[src/rtl/rx_phy_pkg.sv]
// Shared receive-PHY definitions: alignment lock states and the two 8b/10b
// comma code groups.
package rx_phy_pkg;

  localparam int SYM_W_DEFAULT = 10;

  localparam logic [9:0] COMMA_POS = 10'h0FA;
  localparam logic [9:0] COMMA_NEG = 10'h305;

  typedef enum logic [1:0] {
    UNLOCKED = 2'd0,
    ALIGNING = 2'd1,
    LOCKED   = 2'd2
  } align_state_e;

endpackage

[src/rtl/rx_align_lock_fsm.sv]
// Symbol-alignment lock FSM with hysteresis: counts aligned commas to gain
// lock, tolerates a few off-boundary commas, and drops lock on a long silence.
module rx_align_lock_fsm
  import rx_phy_pkg::*;
#(
  parameter int LOCK_COMMAS  = 4,
  parameter int LOSS_LIMIT   = 3,
  parameter int TIMEOUT_SYMS = 64
) (
  input  logic         clk,
  input  logic         rst_n,
  input  logic         aligned_comma,
  input  logic         off_comma,
  input  logic         boundary,
  output logic         realign,
  output logic         locked,
  output align_state_e state
);

  localparam int CC_W = $clog2(LOCK_COMMAS + 1);
  localparam int MC_W = $clog2(LOSS_LIMIT + 1);
  localparam int TC_W = $clog2(TIMEOUT_SYMS + 1);

  localparam logic [CC_W-1:0] CC_ONE  = CC_W'(1);
  localparam logic [CC_W-1:0] CC_LAST = CC_W'(LOCK_COMMAS - 1);
  localparam logic [MC_W-1:0] MC_ONE  = MC_W'(1);
  localparam logic [MC_W-1:0] MC_LAST = MC_W'(LOSS_LIMIT - 1);
  localparam logic [TC_W-1:0] TC_ONE  = TC_W'(1);
  localparam logic [TC_W-1:0] TC_LIM  = TC_W'(TIMEOUT_SYMS);

  align_state_e    state_q, state_d;
  logic [CC_W-1:0] comma_cnt_q, comma_cnt_d;
  logic [MC_W-1:0] miss_cnt_q, miss_cnt_d;
  logic [TC_W-1:0] tmo_cnt_q, tmo_cnt_d;
  logic [TC_W-1:0] tmo_next;
  logic            locked_q, locked_d;

  always_comb begin
    state_d     = state_q;
    comma_cnt_d = comma_cnt_q;
    miss_cnt_d  = miss_cnt_q;
    tmo_cnt_d   = tmo_cnt_q;
    realign     = 1'b0;
    tmo_next    = (tmo_cnt_q == TC_LIM) ? tmo_cnt_q : tmo_cnt_q + TC_ONE;

    case (state_q)
      UNLOCKED: begin
        // No boundary exists yet, so every comma arrives as off-boundary.
        if (off_comma) begin
          realign     = 1'b1;
          state_d     = ALIGNING;
          comma_cnt_d = CC_ONE;
          miss_cnt_d  = '0;
          tmo_cnt_d   = '0;
        end
      end
      ALIGNING: begin
        if (off_comma) begin
          realign     = 1'b1;
          comma_cnt_d = CC_ONE;
          tmo_cnt_d   = '0;
        end else if (aligned_comma) begin
          comma_cnt_d = comma_cnt_q + CC_ONE;
          tmo_cnt_d   = '0;
          if (comma_cnt_q == CC_LAST) begin
            state_d    = LOCKED;
            miss_cnt_d = '0;
          end
        end else if (boundary) begin
          if (tmo_next == TC_LIM) begin
            state_d     = UNLOCKED;
            comma_cnt_d = '0;
            miss_cnt_d  = '0;
            tmo_cnt_d   = '0;
          end else begin
            tmo_cnt_d = tmo_next;
          end
        end
      end
      LOCKED: begin
        if (aligned_comma) begin
          miss_cnt_d = '0;
          tmo_cnt_d  = '0;
        end else if (off_comma) begin
          if (miss_cnt_q == MC_LAST) begin
            realign     = 1'b1;
            state_d     = ALIGNING;
            comma_cnt_d = CC_ONE;
            miss_cnt_d  = '0;
            tmo_cnt_d   = '0;
          end else begin
            miss_cnt_d = miss_cnt_q + MC_ONE;
          end
        end else if (boundary) begin
          if (tmo_next == TC_LIM) begin
            state_d     = UNLOCKED;
            comma_cnt_d = '0;
            miss_cnt_d  = '0;
            tmo_cnt_d   = '0;
          end else begin
            tmo_cnt_d = tmo_next;
          end
        end
      end
      default: begin
        state_d     = UNLOCKED;
        comma_cnt_d = '0;
        miss_cnt_d  = '0;
        tmo_cnt_d   = '0;
      end
    endcase

    locked_d = (state_d == LOCKED);
  end

  always_ff @(posedge clk or negedge rst_n) begin
    if (!rst_n) begin
      state_q     <= UNLOCKED;
      comma_cnt_q <= '0;
      miss_cnt_q  <= '0;
      tmo_cnt_q   <= '0;
      locked_q    <= 1'b0;
    end else begin
      state_q     <= state_d;
      comma_cnt_q <= comma_cnt_d;
      miss_cnt_q  <= miss_cnt_d;
      tmo_cnt_q   <= tmo_cnt_d;
      locked_q    <= locked_d;
    end
  end

  assign locked = locked_q;
  assign state  = state_q;

endmodule

[src/rtl/rx_symbol_aligner.sv]
// Sets the 10-bit symbol boundary from comma pulses and emits aligned symbols
// with a valid strobe once the lock FSM reports LOCKED.
module rx_symbol_aligner
  import rx_phy_pkg::*;
#(
  parameter int SYM_W        = SYM_W_DEFAULT,
  parameter int LOCK_COMMAS  = 4,
  parameter int LOSS_LIMIT   = 3,
  parameter int TIMEOUT_SYMS = 64
) (
  input  logic             clk,
  input  logic             rst_n,
  input  logic [SYM_W-1:0] data_window,
  input  logic             comma_pulse_in,
  output logic [SYM_W-1:0] sym_out,
  output logic             sym_valid,
  output logic             sym_is_comma,
  output logic             locked,
  output logic             realign_pulse
);

  localparam int PH_W = $clog2(SYM_W);
  localparam logic [PH_W-1:0] PH_ONE  = PH_W'(1);
  localparam logic [PH_W-1:0] PH_LAST = PH_W'(SYM_W - 1);

  logic [PH_W-1:0]  phase_q, phase_d;
  logic [SYM_W-1:0] sym_out_q, sym_out_d;
  logic             sym_valid_q, sym_valid_d;
  logic             sym_is_comma_q, sym_is_comma_d;
  logic             realign_pulse_q, realign_pulse_d;

  align_state_e state;
  logic         boundary, aligned_comma, off_comma, realign, capture;

  assign boundary      = (phase_q == '0) && (state != UNLOCKED);
  assign aligned_comma = comma_pulse_in && boundary;
  assign off_comma     = comma_pulse_in && !boundary;

  rx_align_lock_fsm #(
    .LOCK_COMMAS (LOCK_COMMAS),
    .LOSS_LIMIT  (LOSS_LIMIT),
    .TIMEOUT_SYMS(TIMEOUT_SYMS)
  ) u_fsm (
    .clk          (clk),
    .rst_n        (rst_n),
    .aligned_comma(aligned_comma),
    .off_comma    (off_comma),
    .boundary     (boundary),
    .realign      (realign),
    .locked       (locked),
    .state        (state)
  );

  // The realigning comma is phase 0, so the register takes 1 on that edge.
  always_comb begin
    phase_d = (phase_q == PH_LAST) ? '0 : phase_q + PH_ONE;
    if (realign) begin
      phase_d = PH_ONE;
    end
  end

  assign capture = boundary && (state == LOCKED);

  always_comb begin
    sym_out_d       = capture ? data_window : sym_out_q;
    sym_valid_d     = capture;
    sym_is_comma_d  = capture && comma_pulse_in;
    realign_pulse_d = realign;
  end

  always_ff @(posedge clk or negedge rst_n) begin
    if (!rst_n) begin
      phase_q         <= '0;
      sym_out_q       <= '0;
      sym_valid_q     <= 1'b0;
      sym_is_comma_q  <= 1'b0;
      realign_pulse_q <= 1'b0;
    end else begin
      phase_q         <= phase_d;
      sym_out_q       <= sym_out_d;
      sym_valid_q     <= sym_valid_d;
      sym_is_comma_q  <= sym_is_comma_d;
      realign_pulse_q <= realign_pulse_d;
    end
  end

  assign sym_out       = sym_out_q;
  assign sym_valid     = sym_valid_q;
  assign sym_is_comma  = sym_is_comma_q;
  assign realign_pulse = realign_pulse_q;

endmodule

[config.mk]
export PLATFORM = asap7
export DESIGN_NAME = rx_symbol_aligner
export DESIGN_NICKNAME = d
export VERILOG_FILES = /design/src/rtl/rx_phy_pkg.sv /design/src/rtl/rx_align_lock_fsm.sv /design/src/rtl/rx_symbol_aligner.sv
export SDC_FILE = /design/constraint.sdc
export NUM_CORES = 1
export LEC_CHECK = 0
export BUFFER_PORTS_ARGS = -buffer_cell BUFx2_ASAP7_75t_R
export CORE_MARGIN = 1
export CORE_UTILIZATION = 57
export CORNER = TC
export DETAILED_ROUTE_END_ITERATION = 7
export PLACE_DENSITY = 0.89
export RECOVER_POWER = 100
export SYNTH_ARGS = -nofsm -noshare
export SYNTH_HDL_FRONTEND = slang
export SYNTH_SLANG_ARGS = --single-unit
[constraint.sdc]
# times in ps, capacitances in fF
create_clock -name clk -period 350 [get_ports clk]
set_input_delay 70 -clock clk [delete_from_list [all_inputs] [get_ports clk]]
set_output_delay 70 -clock clk [all_outputs]
set_load 0.5 [all_outputs]
==> results of run 1 <==
placed cells by master, fill, tap and decap left out, types with 2 or more instances in the layout:
| master | n |
|---|---|
| INVx1 | 33 |
| AND2x2 | 11 |
| BUFx2 | 33 |
| AO21x1 | 20 |
| OA21x2 | 10 |
| NOR2x1 | 16 |
| AND4x1 | 6 |
| AO32x1 | 2 |
| OR3x1 | 5 |
| OR4x1 | 2 |
| DFFASRHQNx1 | 31 |
| NAND2x1 | 6 |
| OAI21x1 | 2 |
| XOR2x2 | 3 |
| AOI21x1 | 2 |
| AO22x1 | 2 |
| TIEHIx1 | 31 |
| OR2x2 | 5 |
| OA22x2 | 2 |
| XNOR2x2 | 3 |
| AND3x1 | 7 |
| OA211x2 | 5 |
cell families after synthesis:
family | share of synthesized area
simple gates | 0.216
flops | 0.456
other cells | 0.00170
compound gates | 0.197
xor+xnor | 0.0374
buf+inv | 0.0912
critical path, stage by stage, from the launching register on:
cell	delay, ps
DFFASRHQNx1	78
AND4x1	51
NAND2x1	41
AO21x1	49
OA211x2	46
AO221x2	35
power groups by stage:
stage | sequential, W | combinational (W) | clock (W)
global placement | 0.000108 | 0.000100 | 0
global route | 0.000107 | 0.000105 | 0.0000767
floorplan | 0.000105 | 0.0000942 | 0
finish | 0.000106 | 0.000101 | 0.0000724
detailed placement | 0.000109 | 0.000100 | 0
CTS | 0.000106 | 0.000101 | 0.0000731
worst min-delay path by stage:
| stage | from | to | slack, ps | cells after the start |
|---|---|---|---|---|
| 2_1_floorplan | rst_n | phase_q[0]$_DFF_PN0_ | 49 | 0 |
| 3_3_place_gp | u_fsm.miss_cnt_q[0]$_DFFE_PN0P_ | u_fsm.miss_cnt_q[0]$_DFFE_PN0P_ | 67 | 1 |
| 3_5_place_dp | u_fsm.miss_cnt_q[0]$_DFFE_PN0P_ | u_fsm.miss_cnt_q[0]$_DFFE_PN0P_ | 69 | 1 |
| 4_1_cts | data_window[4] | sym_out[4]$_DFFE_PN0P_ | 34 | 2 |
| 5_1_grt | data_window[5] | sym_out[5]$_DFFE_PN0P_ | 31 | 2 |
| 6_report | data_window[4] | sym_out[4]$_DFFE_PN0P_ | 34 | 2 |
area by class of cell:
class / count / area share
sequential: 31 / 0.386
multi-input combinational: 115 / 0.380
timing repair buffer: 29 / 0.0699
inverter: 33 / 0.0474
tap: 48 / 0.0459
tie: 31 / 0.0445
clock buffer: 7 / 0.0244
clock inverter: 1 / 0.00239
per-stage QoR:
| stage | instances | setup slack [ps] |
|---|---|---|
| after global placement | 287 | 66.8 |
| final | 295 | 43.1 |
| after global routing | 295 | 34.6 |
| after floorplan | 219 | 77.2 |
| after detailed placement | 287 | 64.2 |
| after CTS | 295 | 57.0 |
metal layers:
| layer | GRT usage | vias up | part of all wire |
|---|---|---|---|
| M6 | 0 | 0 | 0 |
| M1 | - | 707 | - |
| M7 | 0 | - | 0 |
| M3 | 0.134 | 94 | 0.47 |
| M5 | 0.0281 | 0 | 0.036 |
| M2 | 0.158 | 914 | 0.39 |
| M4 | 0.0252 | 21 | 0.10 |
sequential cells by signal, indices dropped and copies added, names as in the netlist:
name               count
phase_q                4
realign_pulse          1
sym_is_comma           1
sym_out               10
sym_valid              1
u_fsm.comma_cnt_q      3
u_fsm.locked           1
u_fsm.miss_cnt_q       2
u_fsm.state            1
u_fsm.tmo_cnt_q        7
==> flow_summary.toml, run 1 <==
[logic_synthesis]
synth-seq-cells = 31
netlist_area_um2 = 25.7
synth_cell_type_count = 32
synth_top_area_share = 0.456
synth_flop_cell = "DFFASRHQNx1"
ys_seq_area_frac = 0.456
synth_top_cells_by_count = "INVx1, DFFASRHQNx1, AO21x1"
synth_most_common_cell = "INVx1"
async_reset_ff_frac = 1.00
syn_inst = 189
synth.largest_area_cell = "DFFASRHQNx1"
post_synth_main_area_contributors = "DFFASRHQNx1, AO21x1, INVx1"
ys_warn_count = 1
syn_avg_cell_area_um2 = 0.136

[critical_path]
r2r_start = "phase_q[0]$_DFF_PN0_"
reg2regPathDepth = 5
crit-reg2reg-capture = "u_fsm.comma_cnt_q[0]$_DFFE_PN0P_"
crit_path_start = "phase_q[0]$_DFF_PN0_"
critPathKind = "flip-flop to flip-flop"
cp-start-kind = "flip-flop"
crit_end = "u_fsm.comma_cnt_q[0]$_DFFE_PN0P_"
required_ps = 395
r2r_slack_ps = 43
crit_fanout = 13
crit_arrival_ps = 352
end_kind = "flip-flop"

[pwr]
p_per_area_nw_per_um2 = 9170
netSwitchingPower_w = 0.000101
clkPwrFrac = 0.259
p_seq_frac = 0.381
p_leak_nw = 22.3
combPwrFrac = 0.360
vdd_drop_max_v = 0.00180
p_int_w = 0.000178
p_sw_frac = 0.363
fin_total_pwr_w = 0.000279

[flow_run]
drv_cap = 0

[sta]
fin_crit_ps = 307
tightest_slew_ps = 138
fin_crit_sh = 0.877
fin_hold_ws_ps = 34.4
finClkSkew_ps = 5.31
final_max_slew_viol_count = 0
timing.final.setup_violations = 0
slew_headroom = 0.569
rsz0062_at_grt = "false"
hold_viol_final = 0
fin_setup_tns_ps = 0
fmax_mhz = 3260

[clock_network]
postCtsSetupRepairBufs = 0
cts_max_level = 2
clock-sinks = 31
cts_tree = "built"
clk_root_buffer_cell = "BUFx2"
cts_resized = 0
cts_buffer_depth = 2
clk_pin_slew_ps = 30
hold_buffers = 0
clkLatencyLatePin_ps = 51
cts_buffers = 5

[floorplan]
core_region_area_um2 = 43.0
die-area_um2 = 76.1
die_h_um = 8.72
die_width_um = 8.72
ioPinCount = 27
row_count = 24
start_util = 0.598

[final_layout]
layout-drive-gt1-share = 0.324
multi_input_comb_area_um2 = 11.6
area.growth.synth_to_final_pct = 18.3
fin_area_um2 = 30.5
nNetsFinal = 259
num-fill-cells = 234
seq_area_um2 = 11.8
n_antenna_cell = 0
fin_util = 0.708

[grt]
grt_pass1_wl_um = 687
overflow = 0
grt.total_usage = 0.0703
grt_start_max_net_pins = 32
grt_pass1_vias = 1574

[status]
status = "complete, no violations"

[detailed_routing]
wl_m2_um = 162
finalWirelength_um = 412
ant_nets = 0
firstDrtPassIters = 4
drtIter0Drc = 48
drc = 0
num_vias = 1736
avgViaCountPerCell = 5.88
dr_wl_m3_um = 192
dr_wl_m4_um = 41
wl_per_cell_um = 1.40

[hold_path]
hold_path_class = "input pin to flip-flop"

[placed_design]
numPortBuffers = 26
place_hpwl_um = 306
placed_area_um2 = 29.7
gp_congestion = 0.518
(Power assumes the default switching activity.)
==> run 2: changes to the inputs <==
CORE_MARGIN = not set   (was 1)
PLACE_DENSITY = 0.88   (was 0.89)
==> flow_summary.toml, run 2 (synthesis results as in run 1) <==
[placed_design]
dp_slack_ps = 63.0
dpl.cell_count = 287
place_hpwl_um = 321
numPortBuffers = 26
gp_congestion = 0.527

[final_layout]
largest_reg_flops = 10
multi_input_comb_area_um2 = 11.6
n_antenna_cell = 0
area.growth.synth_to_final_pct = 18.3
seq_area_um2 = 11.8
stdcell_count = 295
layout-drive-gt1-share = 0.324
num-fill-cells = 238
layout_common_cells = "INVx1, BUFx2, DFFASRHQNx1, TIEHIx1, AO21x1"
fin_util = 0.708
nNetsFinal = 259

[detailed_routing]
drc = 0
wl_m2_um = 161
dr_wl_m3_um = 208
num_vias = 1810
top_layer_used = "M5"
finalWirelength_um = 425
avgViaCountPerCell = 6.14
ant_nets = 0
dr_wl_m4_um = 42
firstDrtPassIters = 4
wl_per_cell_um = 1.44
drtIter0Drc = 52

[sta]
slew_headroom = 0.573
hold_viol_final = 0
timing.final.setup_violations = 0
rsz0062_at_grt = "false"
fin_hold_ws_ps = 34.1
fmax_mhz = 3260
fin_crit_ps = 307
fin_setup_tns_ps = 0
tightest_slew_ps = 137
fin_crit_sh = 0.877
final_max_slew_viol_count = 0
finalWorstSetupSlack_ps = 42.9
finClkSkew_ps = 5.49

[critical_path]
slowest_delay_ps = 78
critPathKind = "flip-flop to flip-flop"
crit_family = "compound AO/OA/AOI/OAI gates"
r2r_start = "phase_q[0]$_DFF_PN0_"
crit_arrival_ps = 351
cp-start-kind = "flip-flop"
reg2regPathDepth = 5
end_kind = "flip-flop"
path_buf_inv = 0
critical-path-slowest-cell = "DFFASRHQNx1"
required_ps = 394
crit_chain = "AND4x1 > NAND2x1 > AO21x1 > OA211x2 > AO221x2"
r2r_slack_ps = 43
crit_fanout = 13
crit-reg2reg-capture = "u_fsm.comma_cnt_q[0]$_DFFE_PN0P_"

[pwr]
p_per_area_nw_per_um2 = 9200
p_int_w = 0.000178
vdd_drop_max_v = 0.00240
p_seq_frac = 0.378
clkPwrFrac = 0.260
netSwitchingPower_w = 0.000102
p_sw_frac = 0.365
p_leak_nw = 22.3
combPwrFrac = 0.361

[clock_network]
clk_pin_slew_ps = 29
cts_resized = 0
postCtsSetupRepairBufs = 0
hold_buffers = 0
clock-sinks = 31
cts_max_level = 2
cts_buffer_depth = 2
clk_root_buffer_cell = "BUFx2"
cts_tree = "built"
cts_buffers = 5
clkLatencyLatePin_ps = 51

[hold_path]
hold_path_class = "input pin to asynchronous set/reset pin"

[flow_run]
drv_cap = 0

[floorplan]
row_count = 24
die-area_um2 = 76.1
start_util = 0.598
die_h_um = 8.72
die_width_um = 8.72
core_region_area_um2 = 43.0
ioPinCount = 27

[grt]
grt.total_usage = 0.0733
grt_pass1_wl_um = 725
grt_start_max_net_pins = 32
overflow = 0
grt_pass1_vias = 1618

[status]
status = "complete, no violations"
-- run 2: stage by stage --
step / power [W] / instance area, µm²
after floorplan: 0.000200 / 27.1
after global placement: 0.000208 / 29.7
after detailed placement: 0.000210 / 29.7
after CTS: 0.000281 / 30.5
after global routing: 0.000291 / 30.5
final: 0.000280 / 30.5
-- run 2: area by class of cell --
| class | instances | share of cell area |
|---|---|---|
| repair buffers | 29 | 0.0699 |
| tie cells | 31 | 0.0445 |
| inverters | 33 | 0.0474 |
| flip-flops and latches | 31 | 0.386 |
| clock buffers | 7 | 0.0244 |
| well taps | 48 | 0.0459 |
| multi-input cells | 115 | 0.380 |
| clock inverters | 1 | 0.00239 |
-- run 2: worst max path at each step --
stage,from,to,depth (start not counted)
2_1_floorplan,u_fsm.tmo_cnt_q[0]$_DFFE_PN0P_,u_fsm.comma_cnt_q[0]$_DFFE_PN0P_,6
3_3_place_gp,u_fsm.tmo_cnt_q[0]$_DFFE_PN0P_,u_fsm.comma_cnt_q[0]$_DFFE_PN0P_,5
3_5_place_dp,phase_q[0]$_DFF_PN0_,u_fsm.comma_cnt_q[0]$_DFFE_PN0P_,5
4_1_cts,u_fsm.tmo_cnt_q[0]$_DFFE_PN0P_,u_fsm.comma_cnt_q[0]$_DFFE_PN0P_,5
5_1_grt,phase_q[0]$_DFF_PN0_,u_fsm.comma_cnt_q[0]$_DFFE_PN0P_,5
6_report,phase_q[0]$_DFF_PN0_,u_fsm.comma_cnt_q[0]$_DFFE_PN0P_,5
-- run 2: power by group through the flow --
stage	Sequential (W)	Clock, W	Combinational (W)
2_1_floorplan	0.000105	0	0.0000942
3_3_place_gp	0.000108	0	0.000100
3_5_place_dp	0.000109	0	0.000101
4_1_cts	0.000106	0.0000737	0.000102
5_1_grt	0.000107	0.0000766	0.000107
6_report	0.000106	0.0000730	0.000101
-- run 2: layer usage --
metal  global-route usage  vias up
M1                      -      707
M2                  0.170      974
M3                  0.140      115
M4                 0.0273       14
M5                 0.0224        0
M6                      0        0
M7                      0        -
==> run 3: changes to the inputs <==
SLEW_MARGIN = 10   (was not set)
clock period = 330 ps   (was 350 ps; I/O delays follow)
==> flow_summary.toml, run 3 (synthesis results as in run 1) <==
[pwr]
p_leak_nw = 22.9
combPwrFrac = 0.356
p_int_w = 0.000205
clkPwrFrac = 0.288
vdd_drop_max_v = 0.00229
p_sw_frac = 0.344
netSwitchingPower_w = 0.000108
fin_total_pwr_w = 0.000312
p_per_area_nw_per_um2 = 10100
p_seq_frac = 0.356

[sta]
hold_viol_final = 0
timing.final.setup_violations = 0
fin_crit_sh = 0.895
fin_setup_tns_ps = 0
finClkSkew_ps = 5.04
rsz0062_at_grt = "false"
tightest_slew_ps = 133
fin_crit_ps = 295
fmax_mhz = 3390
final_max_slew_viol_count = 0
slew_headroom = 0.586

[detailed_routing]
firstDrtPassIters = 2
num_vias = 1814
wl_m2_um = 153
dr_wl_m4_um = 45
wl_per_cell_um = 1.45
drc = 0
avgViaCountPerCell = 6.11
finalWirelength_um = 430
drtIter0Drc = 25
ant_nets = 0
dr_wl_m3_um = 216

[final_layout]
seq_area_um2 = 11.8
nNetsFinal = 261
largest_reg_flops = 10
final_common_cell = "BUFx2"
fin_util = 0.715
stdcell_count = 297
multi_input_comb_area_um2 = 11.6
layout-drive-gt1-share = 0.329
area.growth.synth_to_final_pct = 19.6
num-fill-cells = 240
n_antenna_cell = 0
layout_common_cells = "BUFx2, INVx1, DFFASRHQNx1, TIEHIx1, AO21x1"

[critical_path]
critPathKind = "flip-flop to flip-flop"
end_kind = "flip-flop"
required_ps = 374
crit_arrival_ps = 339
cp-start-kind = "flip-flop"
crit_fanout = 22

[clock_network]
clk_pin_slew_ps = 30
postCtsSetupRepairBufs = 0
cts_tree = "built"
cts_max_level = 2
clkLatencyLatePin_ps = 50
clock-sinks = 31
cts_buffers = 5
clk_root_buffer_cell = "BUFx2"
cts_resized = 0
hold_buffers = 0
cts_buffer_depth = 2

[placed_design]
gp_congestion = 0.517
numPortBuffers = 26
dpl.cell_count = 289
place_hpwl_um = 325

[floorplan]
start_util = 0.598
die_h_um = 8.72
row_count = 24
die-area_um2 = 76.1
ioPinCount = 27
core_region_area_um2 = 43.0
die_width_um = 8.72

[grt]
grt_pass1_wl_um = 714
grt.total_usage = 0.0724
grt_pass1_vias = 1680
grt_start_max_net_pins = 32
overflow = 0

[hold_path]
hold_path_class = "input pin to flip-flop"

[status]
status = "complete, no violations"

[flow_run]
drv_cap = 0
==> run 3: cell type report <==
| class | instances | area share |
|---|---|---|
| clock buffers | 8 | 0.0317 |
| inverters | 33 | 0.0469 |
| multi-input cells | 115 | 0.376 |
| flip-flops and latches | 31 | 0.382 |
| well taps | 48 | 0.0455 |
| tie cells | 31 | 0.0440 |
| repair buffers | 31 | 0.0743 |
==> run 3: layer usage <==
| metal | track usage | vias to the layer above | share of wire |
|---|---|---|---|
| M1 | - | 711 | - |
| M2 | 0.155 | 965 | 0.36 |
| M3 | 0.150 | 119 | 0.50 |
| M4 | 0.0209 | 19 | 0.10 |
| M5 | 0.0269 | 0 | 0.033 |
| M6 | 0 | 0 | 0 |
| M7 | 0 | - | 0 |
==> run 3: critical path, cell delays in order, from the launching register on <==
cell and delay, ps:
DFFASRHQNx1 80, BUFx2 37, INVx1 26, AND3x1 37
BUFx2 57, NOR2x1 21, AO21x1 26
==> run 3: path summary, 6_finish.rpt <==
| check | from | end | slack (ps) | depth (start not counted) |
|---|---|---|---|---|
| min in group asynchronous | rst_n | u_fsm.miss_cnt_q[0]$_DFFE_PN0P_ | 33 | 1 |
| setup reg to reg | u_fsm.locked$_DFF_PN0_ | sym_out[5]$_DFFE_PN0P_ | 35 | 6 |
| hold / removal | data_window[4] | sym_out[4]$_DFFE_PN0P_ | 31 | 2 |
| hold reg to reg | u_fsm.miss_cnt_q[0]$_DFFE_PN0P_ | u_fsm.miss_cnt_q[0]$_DFFE_PN0P_ | 66 | 1 |
| max in group asynchronous | rst_n | sym_out[8]$_DFFE_PN0P_ | 264 | 1 |
| setup / recovery | u_fsm.locked$_DFF_PN0_ | sym_out[5]$_DFFE_PN0P_ | 35 | 6 |
==> run 3: stage by stage <==
step | instance area (µm²) | hold slack, ps | worst slack, ps
after floorplan | 27.1 | 44.8 | 57.2
after global placement | 29.9 | 65.5 | 54.6
after detailed placement | 29.9 | 67.9 | 51.2
after CTS | 30.9 | 30.5 | 44.9
after global routing | 30.8 | 27.9 | 25.3
final | 30.8 | 30.7 | 34.7
==> run 3: power groups by stage <==
stage / Clock [W] / Sequential (W) / Combinational (W)
2_1_floorplan: 0 / 0.000112 / 0.000100
3_3_place_gp: 0 / 0.000113 / 0.000111
3_5_place_dp: 0 / 0.000114 / 0.000111
4_1_cts: 0.0000908 / 0.000111 / 0.000112
5_1_grt: 0.0000940 / 0.000112 / 0.000117
6_report: 0.0000899 / 0.000111 / 0.000111
